<file path="src/rtl/matrix_serializer_if.sv">
// Handshake bundle for matrix_serializer: matrix load side, pixel stream side and status.
// The slave modport is the serializer's view; master is the surrounding logic's view.
interface matrix_serializer_if;
    localparam int unsigned MatrixW = 72;
    localparam int unsigned PixelW  = 8;
    localparam int unsigned IndexW  = 4;
    localparam int unsigned CountW  = 8;

    logic               matrix_valid;
    logic [MatrixW-1:0] matrix;
    logic               matrix_ready;
    logic               out_ready;
    logic [PixelW-1:0]  pixel;
    logic               pixel_valid;
    logic [IndexW-1:0]  pixel_index;
    logic               pixel_last;
    logic               done;
    logic [CountW-1:0]  matrix_count;

    modport slave (
        input  matrix_valid,
        input  matrix,
        input  out_ready,
        output matrix_ready,
        output pixel,
        output pixel_valid,
        output pixel_index,
        output pixel_last,
        output done,
        output matrix_count
    );

    modport master (
        output matrix_valid,
        output matrix,
        output out_ready,
        input  matrix_ready,
        input  pixel,
        input  pixel_valid,
        input  pixel_index,
        input  pixel_last,
        input  done,
        input  matrix_count
    );
endinterface

</file>
<file path="src/rtl/matrix_serializer.sv">
// Serializes a packed 3x3 window of 8-bit pixels into a stream s1..s9, one pixel per
// accepted beat, and counts completed windows for the frame controller.
module matrix_serializer (
    input  logic                 clk,
    input  logic                 rst,
    input  logic                 clear,
    matrix_serializer_if.slave   bus
);
    localparam int unsigned MatrixW = 72;
    localparam int unsigned PixelW  = 8;
    localparam int unsigned IndexW  = 4;
    localparam int unsigned CountW  = 8;
    localparam logic [IndexW-1:0] FirstIdx = 4'd1;
    localparam logic [IndexW-1:0] LastIdx  = 4'd9;

    typedef enum logic {
        IDLE = 1'b0,
        SEND = 1'b1
    } state_e;

    state_e              state_q, state_d;
    logic [MatrixW-1:0]  hold_q, hold_d;
    logic [IndexW-1:0]   index_q, index_d;
    logic [PixelW-1:0]   pixel_q, pixel_d;
    logic                pixel_valid_q, pixel_valid_d;
    logic                pixel_last_q, pixel_last_d;
    logic                done_q, done_d;
    logic [CountW-1:0]   count_q, count_d;
    logic                matrix_ready_c;
    logic                index_legal_c;

    // Byte select: index 1 is the most significant byte (s1), index 9 the least (s9).
    function automatic logic [PixelW-1:0] sel_byte(input logic [MatrixW-1:0] m,
                                                   input logic [IndexW-1:0]  idx);
        logic [PixelW-1:0] b;
        b = '0;
        case (idx)
            4'd1:    b = m[71:64];
            4'd2:    b = m[63:56];
            4'd3:    b = m[55:48];
            4'd4:    b = m[47:40];
            4'd5:    b = m[39:32];
            4'd6:    b = m[31:24];
            4'd7:    b = m[23:16];
            4'd8:    b = m[15:8];
            4'd9:    b = m[7:0];
            default: b = '0;
        endcase
        return b;
    endfunction

    // Ready depends only on state and clear so upstream never sees a loop through valid.
    assign matrix_ready_c = (state_q == IDLE) && !clear;
    assign index_legal_c  = (index_q >= FirstIdx) && (index_q <= LastIdx);

    always_ff @(posedge clk) begin
        if (rst) begin
            state_q       <= IDLE;
            hold_q        <= '0;
            index_q       <= '0;
            pixel_q       <= '0;
            pixel_valid_q <= 1'b0;
            pixel_last_q  <= 1'b0;
            done_q        <= 1'b0;
            count_q       <= '0;
        end else begin
            state_q       <= state_d;
            hold_q        <= hold_d;
            index_q       <= index_d;
            pixel_q       <= pixel_d;
            pixel_valid_q <= pixel_valid_d;
            pixel_last_q  <= pixel_last_d;
            done_q        <= done_d;
            count_q       <= count_d;
        end
    end

    always_comb begin
        state_d       = state_q;
        hold_d        = hold_q;
        index_d       = index_q;
        pixel_d       = pixel_q;
        pixel_valid_d = pixel_valid_q;
        pixel_last_d  = pixel_last_q;
        done_d        = 1'b0;
        count_d       = count_q;

        if (clear) begin
            // Abort: drop the in-flight window without a done pulse or count update.
            state_d       = IDLE;
            index_d       = '0;
            pixel_d       = '0;
            pixel_valid_d = 1'b0;
            pixel_last_d  = 1'b0;
        end else begin
            case (state_q)
                IDLE: begin
                    if (bus.matrix_valid && matrix_ready_c) begin
                        state_d       = SEND;
                        hold_d        = bus.matrix;
                        index_d       = FirstIdx;
                        pixel_d       = sel_byte(bus.matrix, FirstIdx);
                        pixel_valid_d = 1'b1;
                        pixel_last_d  = 1'b0;
                    end
                end
                SEND: begin
                    if (!index_legal_c) begin
                        state_d       = IDLE;
                        index_d       = '0;
                        pixel_d       = '0;
                        pixel_valid_d = 1'b0;
                        pixel_last_d  = 1'b0;
                    end else if (bus.out_ready) begin
                        if (index_q == LastIdx) begin
                            state_d       = IDLE;
                            index_d       = '0;
                            pixel_d       = '0;
                            pixel_valid_d = 1'b0;
                            pixel_last_d  = 1'b0;
                            done_d        = 1'b1;
                            count_d       = count_q + CountW'(1);
                        end else begin
                            index_d      = index_q + IndexW'(1);
                            pixel_d      = sel_byte(hold_q, index_q + IndexW'(1));
                            pixel_last_d = ((index_q + IndexW'(1)) == LastIdx);
                        end
                    end
                end
                default: begin
                    state_d       = IDLE;
                    index_d       = '0;
                    pixel_d       = '0;
                    pixel_valid_d = 1'b0;
                    pixel_last_d  = 1'b0;
                end
            endcase
        end
    end

    assign bus.matrix_ready = matrix_ready_c;
    assign bus.pixel        = pixel_q;
    assign bus.pixel_valid  = pixel_valid_q;
    assign bus.pixel_index  = index_q;
    assign bus.pixel_last   = pixel_last_q;
    assign bus.done         = done_q;
    assign bus.matrix_count = count_q;
endmodule

</file>
<file path="src/flat_wrapper.sv">
// flat-port wrapper written by rule: the top's interface ports become plain ports
module matrix_serializer_flat 
  (clk, rst, clear, bus_matrix_valid, bus_matrix, bus_out_ready, bus_matrix_ready, bus_pixel, bus_pixel_valid, bus_pixel_index, bus_pixel_last, bus_done, bus_matrix_count);
  matrix_serializer_if bus_i ();
  input  logic clk;
  input  logic rst;
  input  logic clear;
  input wire logic [$bits(bus_i.matrix_valid)-1:0] bus_matrix_valid;
  input wire logic [$bits(bus_i.matrix)-1:0] bus_matrix;
  input wire logic [$bits(bus_i.out_ready)-1:0] bus_out_ready;
  output wire logic [$bits(bus_i.matrix_ready)-1:0] bus_matrix_ready;
  output wire logic [$bits(bus_i.pixel)-1:0] bus_pixel;
  output wire logic [$bits(bus_i.pixel_valid)-1:0] bus_pixel_valid;
  output wire logic [$bits(bus_i.pixel_index)-1:0] bus_pixel_index;
  output wire logic [$bits(bus_i.pixel_last)-1:0] bus_pixel_last;
  output wire logic [$bits(bus_i.done)-1:0] bus_done;
  output wire logic [$bits(bus_i.matrix_count)-1:0] bus_matrix_count;
  assign bus_i.matrix_valid = bus_matrix_valid;
  assign bus_i.matrix = bus_matrix;
  assign bus_i.out_ready = bus_out_ready;
  assign bus_matrix_ready = bus_i.matrix_ready;
  assign bus_pixel = bus_i.pixel;
  assign bus_pixel_valid = bus_i.pixel_valid;
  assign bus_pixel_index = bus_i.pixel_index;
  assign bus_pixel_last = bus_i.pixel_last;
  assign bus_done = bus_i.done;
  assign bus_matrix_count = bus_i.matrix_count;
  matrix_serializer u_core (.clk(clk), .rst(rst), .clear(clear), .bus(bus_i));
endmodule
</file>
<file path="config.mk">
export PLATFORM = asap7
export DESIGN_NAME = matrix_serializer_flat
export DESIGN_NICKNAME = d
export VERILOG_FILES = /design/src/rtl/matrix_serializer_if.sv /design/src/rtl/matrix_serializer.sv /design/src/flat_wrapper.sv
export SDC_FILE = /design/constraint.sdc
export NUM_CORES = 1
export LEC_CHECK = 0
export CAP_MARGIN = 15
export CORE_ASPECT_RATIO = 1.2
export CORE_MARGIN = 0.5
export CORE_UTILIZATION = 30
export CORNER = TC
export DETAILED_ROUTE_END_ITERATION = 10
export DONT_BUFFER_PORTS = 1
export PLACE_DENSITY_LB_ADDON = 0.3
export SYNTH_ARGS = -nofsm -noshare
export SYNTH_HDL_FRONTEND = slang
export SYNTH_SLANG_ARGS = --single-unit
export TNS_END_PERCENT = 100
</file>
<file path="constraint.sdc">
# times in ps, capacitances in fF
create_clock -name clk -period 288 [get_ports clk]
set_input_delay 28.8 -clock clk [delete_from_list [all_inputs] [get_ports clk]]
set_output_delay 28.8 -clock clk [all_outputs]
set_load 2 [all_outputs]
</file>
---- Yosys cells after proc, flatten, opt, wreduce, memory -nomap -nowiden ----
Index checks and enable logic that the tools add are counted.
storage, ports and cells
  bits in registers ....................... 96
  input port bits ......................... 77
  word-level logic and storage cells ...... 66
cells by class
  add/subtract/negate cells ............... 2
  order comparisons ....................... 2
  equality and inequality tests ........... 13
  multiplexer cells ....................... 27
  bitwise gates (word level) .............. 4
  reduce and logical (&&, ||, !) cells .... 10
operators with widths
  cell                 count
  $pmux 8 s9           1
  $mux 8               4
  $eq 4x3->1 const B   4
  $mux 4               4
  $pmux 8 s2           1
  $mux 1               13
  $eq 4x4->1 const B   3
  $add 8x1->8 const B  1
  $eq 4x2->1 const B   2
  $pmux 4 s2           1
  $ne 3x3->1 const B   2
  $pmux 1 s2           3
  $reduce_and 3->1     2
  $reduce_and 5->1     1
  $reduce_or 5->1      1
  $add 4x1->4 const B  1
  $eq 4x1->1 const B   1
  $ge 4x1->1 const B   1
  $le 4x4->1 const B   1
  $not 1->1            4
  $logic_and 1x1->1    3
  $ne 2x2->1 const B   1
  $reduce_and 2->1     1
  $reduce_or 2->1      1
  $logic_not 1->1      1

---- Longest topological paths before layout ----
  word-level depth ........................ 7
  depth in mapped cells ................... 7
  mapped depth without buffers ............ 5

---- Least setup slack after synthesis ----
OpenSTA, ideal clock, no wires.
  path type ............................... reg-to-reg
  from .................................... reg u_core.index_q[1] (netlist: u_core.bus.pixel_index[1])
  to ...................................... reg u_core.pixel_q[2] (netlist: u_core.bus.pixel[2])
  setup time .............................. 20.4 ps
  arrival time ............................ 226.8 ps
  data required time ...................... 267.6 ps
  slack ................................... 40.8 ps
  stages on the path, launching flop included .. 7
  path buffers ............................ 2
  period minus slack after synthesis ...... 247.2 ps
  cell sequence ........................... DFFHQNx1 BUFx4f AND4x1 OA31x2 BUFx3 OA211x2 AO32x1
on the way
  cells in the longest elaborated chain, start to end .. 7
  elaborated cells on any way between the ends .. 21
  classes of those cells .................. 1 x add/sub; 2 x order compare; 11 x eq/ne; 5 x mux; 2 x reduce/logical
ends and longest elaborated chain
  item                                line                      source
  start, declared                     matrix_serializer.sv:23   logic [IndexW-1:0] index_q, index_d;
  start signal, assigned              matrix_serializer.sv:69   index_q <= index_d;
  $add 4x1->4                         matrix_serializer.sv:125  pixel_d = sel_byte(hold_q, index_q + IndexW'(1));
  $eq 4x4->1 (tied with other cells)  matrix_serializer.sv:37   case (idx)
  $pmux 8 s9                          matrix_serializer.sv:37
  $mux 8                              matrix_serializer.sv:115  if (index_q == LastIdx) begin
  $mux 8                              matrix_serializer.sv:114  end else if (bus.out_ready) begin
  $mux 8                              matrix_serializer.sv:108  if (!index_legal_c) begin
  $pmux 8 s2                          matrix_serializer.sv:96   case (state_q)
  end signal, assigned                matrix_serializer.sv:70   pixel_q <= pixel_d;
  end, declared                       matrix_serializer.sv:24   logic [PixelW-1:0] pixel_q, pixel_d;
Several ways; a longest one is shown, not always the timed one. The select of a mux whose other input is x is not followed.
A chain may end at the register's enable or synchronous reset.

---- Worst setup path in the final report ----
  from .................................... reg u_core.index_q[2] (netlist: u_core.bus.pixel_index[2])
  to ...................................... reg u_core.pixel_q[7] (netlist: u_core.bus.pixel[7])
Same word-level chain as after synthesis.

==> flow_summary.json <==
{
  "cts_buffers": 9,
  "min_path_type": "in2reg",
  "cp_data_required_time_ps": 348,
  "io_buffers": 0,
  "final_common_cell": "BUFx2",
  "drt_pass1_iterations": 4,
  "holdPathStages": 4,
  "synth_top_cell_by_area": "DFFHQNx1",
  "syn_avg_cell_area_um2": 0.133,
  "critical_path.endpoint_type": "flop",
  "reg2reg_setup_slack_ps": 6,
  "powerDensity_nw_per_um2": 10000,
  "r2r-end": "u_core.bus.pixel[7]$_SDFFE_PP0P_",
  "rr_startpoint": "u_core.bus.pixel_index[2]$_SDFFE_PP0P_",
  "routed-wl-m4_um": 116,
  "m3_length_um": 825,
  "ys_top_cells_by_area": "DFFHQNx1 (42%), OA211x2 (14%), NAND2x1 (11%)",
  "overflow": 0,
  "ys_seq_elements": 88,
  "whs_endpoint": "u_core.bus.pixel_valid$_SDFFE_PP0P_",
  "clkTransAtPathRegs_ps": 27,
  "grt_max_degree": 40,
  "ys_seq_area_share_pct": 41.5,
  "grt_pass1_vias": 4649,
  "start_util_pct": 30.3,
  "place_congestion": 0.596,
  "grt_use_total_pct": 8.35,
  "clkLatencyLatePin_ps": 66,
  "seq_area_um2": 25.7,
  "post_drt_wl_per_cell_um": 2.20,
  "htree_num_levels": 3,
  "layout-drive-gt1-share_pct": 49.8,
  "cp.arrival_ps": 342,
  "cts.path.max_buffers": 2,
  "layout.nets": 677,
  "synth_top_area_share_pct": 41.5,
  "die_h_um": 16.7,
  "setup_violations": 0,
  "fin_skew_ps": 5.30,
  "p_total_uw": 772,
  "multi_input_comb_area_um2": 31.3,
  "setup.worst_path.start_class": "flop",
  "cp_max_fo": 15,
  "tightest_slew_ps": 120,
  "hold_violations": 0,
  "syn_nets": 543,
  "period_needed_ps": 282,
  "synth_cell_types": 33,
  "fin_crit_sh_pct": 97.9,
  "vias": 4841,
  "min_from": "clear",
  "leakagePower_nw": 71.1,
  "status": "complete, no violations",
  "fmax_ghz": 3.55,
  "cts_tree": "built",
  "wirelength_um": 1580,
  "drv_cap": 0,
  "maxSlewViolCount": 0,
  "vias_per_cell": 6.72,
  "ant_nets": 0,
  "relSlewSlack_pct": 62.6,
  "critical_path_class": "reg2reg",
  "die_w_um": 14.1,
  "io_pins": 101,
  "num_rows": 58,
  "wl_m2_um": 582,
  "synthesis.instances": 466,
  "hpwl_um": 1190,
  "drtIter0Drc": 124,
  "root_buffer": "BUFx4",
  "dieArea_um2": 236,
  "area_growth_pct": 24.4,
  "grt_first_pass_wirelength_um": 2410,
  "cts_sinks": 88,
  "crit_path_max_incr_delay_ps": 75,
  "layout_common_cells": "BUFx2 (136), DFFHQNx1 (87), NAND2x1 (78)",
  "drcViolationCount": 0,
  "vdd_drop_max_mv": 2.79,
  "r2r_cells": 6,
  "rsz0062_at_grt": "false",
  "fill_cells": 1050,
  "crit_chain": "BUFx6f > INVx3 > AND3x1 > AO33x2 > OR4x1 > AO32x1",
  "coreArea_um2": 204,
  "finalSetupTns_ps": 0,
  "synth_warnings": 1,
  "antennaDiodeCount": 0,
  "critPathSlowestCell": "DFFHQNx1",
  "netlist_area_um2": 61.8
}
flip-flops by register name, indices dropped and copies added, names as in the netlist:
signal                   flops
u_core.bus.pixel_index       4
u_core.bus.matrix_count      8
u_core.bus.pixel_valid       1
u_core.hold_q               64
u_core.bus.pixel_last        1
u_core.bus.done              1
u_core.state_q               1
u_core.bus.pixel             8
routing by layer:
metal  part of all wire, %  global-route usage [%]  up-vias
M2                      37                    16.6     2576
M4                     7.3                    3.11       68
M7                       0                       0        -
M6                       0                       0        0
M3                      52                    17.9      276
M5                     3.8                    2.96        0
M1                       -                       -     1921
cell families after synthesis:
| kind of cell | synth area share [%] |
|---|---|
| AOI/OAI and AO/OA | 25.2 |
| xor gates and xnor gates | 1.06 |
| and+or+nand+nor | 24.4 |
| DFF | 41.5 |
| buffers and inverters | 7.83 |
Yosys cell counts (all sizes together):
master,number
AO21,6
AND2,10
OR3,15
AND3,10
OAI22,3
OA211,72
AO221,3
INV,39
OR5,5
OA22,5
NAND2,80
OA21,4
BUF,38
DFFHQN,88
OR4,9
AOI21,5
OAI21,11
AO32,14
OA31,1
OR2,18
AOI211,1
NOR2,14
XNOR2,4
AO33,5
AND4,5
AND5,1
critical path, delay by kind of cell (launching register included):
kind                   cells  cell delay [ps]
buffers and inverters      2               50
and+or+nand+nor            2               69
AOI/OAI and AO/OA          2               79
DFF                        1               75
stage by stage:
stage                     util, %  instances  cell area, µm²  worst slack, ps  hold slack [ps]
final                        37.7        720            76.9             6.00             1.50
after global routing         37.7        720            76.9            0.461            0.697
after CTS                    37.0        701            75.5            0.494            -12.3
after detailed placement     31.8        568            64.8             7.08             26.9
after global placement       31.8        568            64.8             9.36             26.8
after floorplan                 -        466            61.8             40.8             26.1
power breakdown:
group,internal [mW],switching (mW),total (mW),leakage (nW)
Sequential,0.384,0.0156,0.399,19.7
Combinational,0.0663,0.0499,0.116,48.6
Clock,0.136,0.120,0.256,2.75
Total,0.586,0.186,0.772,71.1
worst max path at each step:
| stage | start | slack (ps) | endpoint | cells after the start |
|---|---|---|---|---|
| floorplan | u_core.bus.pixel_index[1]$_SDFFE_PP0P_ | 41 | u_core.bus.pixel[2]$_SDFFE_PP0P_ | 6 |
| global placement | u_core.bus.pixel_index[1]$_SDFFE_PP0P_ | 9 | u_core.bus.pixel[5]$_SDFFE_PP0P_ | 6 |
| detailed placement | u_core.bus.pixel_index[1]$_SDFFE_PP0P_ | 7 | u_core.bus.pixel[5]$_SDFFE_PP0P_ | 6 |
| CTS | u_core.bus.pixel_index[1]$_SDFFE_PP0P_ | 0.5 | u_core.bus.pixel[5]$_SDFFE_PP0P_ | 6 |
| global route | u_core.bus.pixel_index[1]$_SDFFE_PP0P_ | 0.5 | u_core.bus.matrix_count[6]$_SDFFE_PP0P_ | 7 |
| finish | u_core.bus.pixel_index[2]$_SDFFE_PP0P_ | 6 | u_core.bus.pixel[7]$_SDFFE_PP0P_ | 6 |
area by class of cell:
cell class	count	share of cell area, %
multi-input combinational	301	40.7
sequential	88	33.4
clock buffer	15	2.69
inverter	39	2.29
tap	116	4.40
timing repair buffer	161	16.5
what timing repair did:
item / in CTS / in global routing
setup endpoints to repair: 0 / 15
hold buffers: 118 / 17
resized for setup: 0 / 2
setup buffers: 0 / 2
endpoints found under the hold margin: 77 / 17
Note: power is estimated with default switching activity, not from simulation.
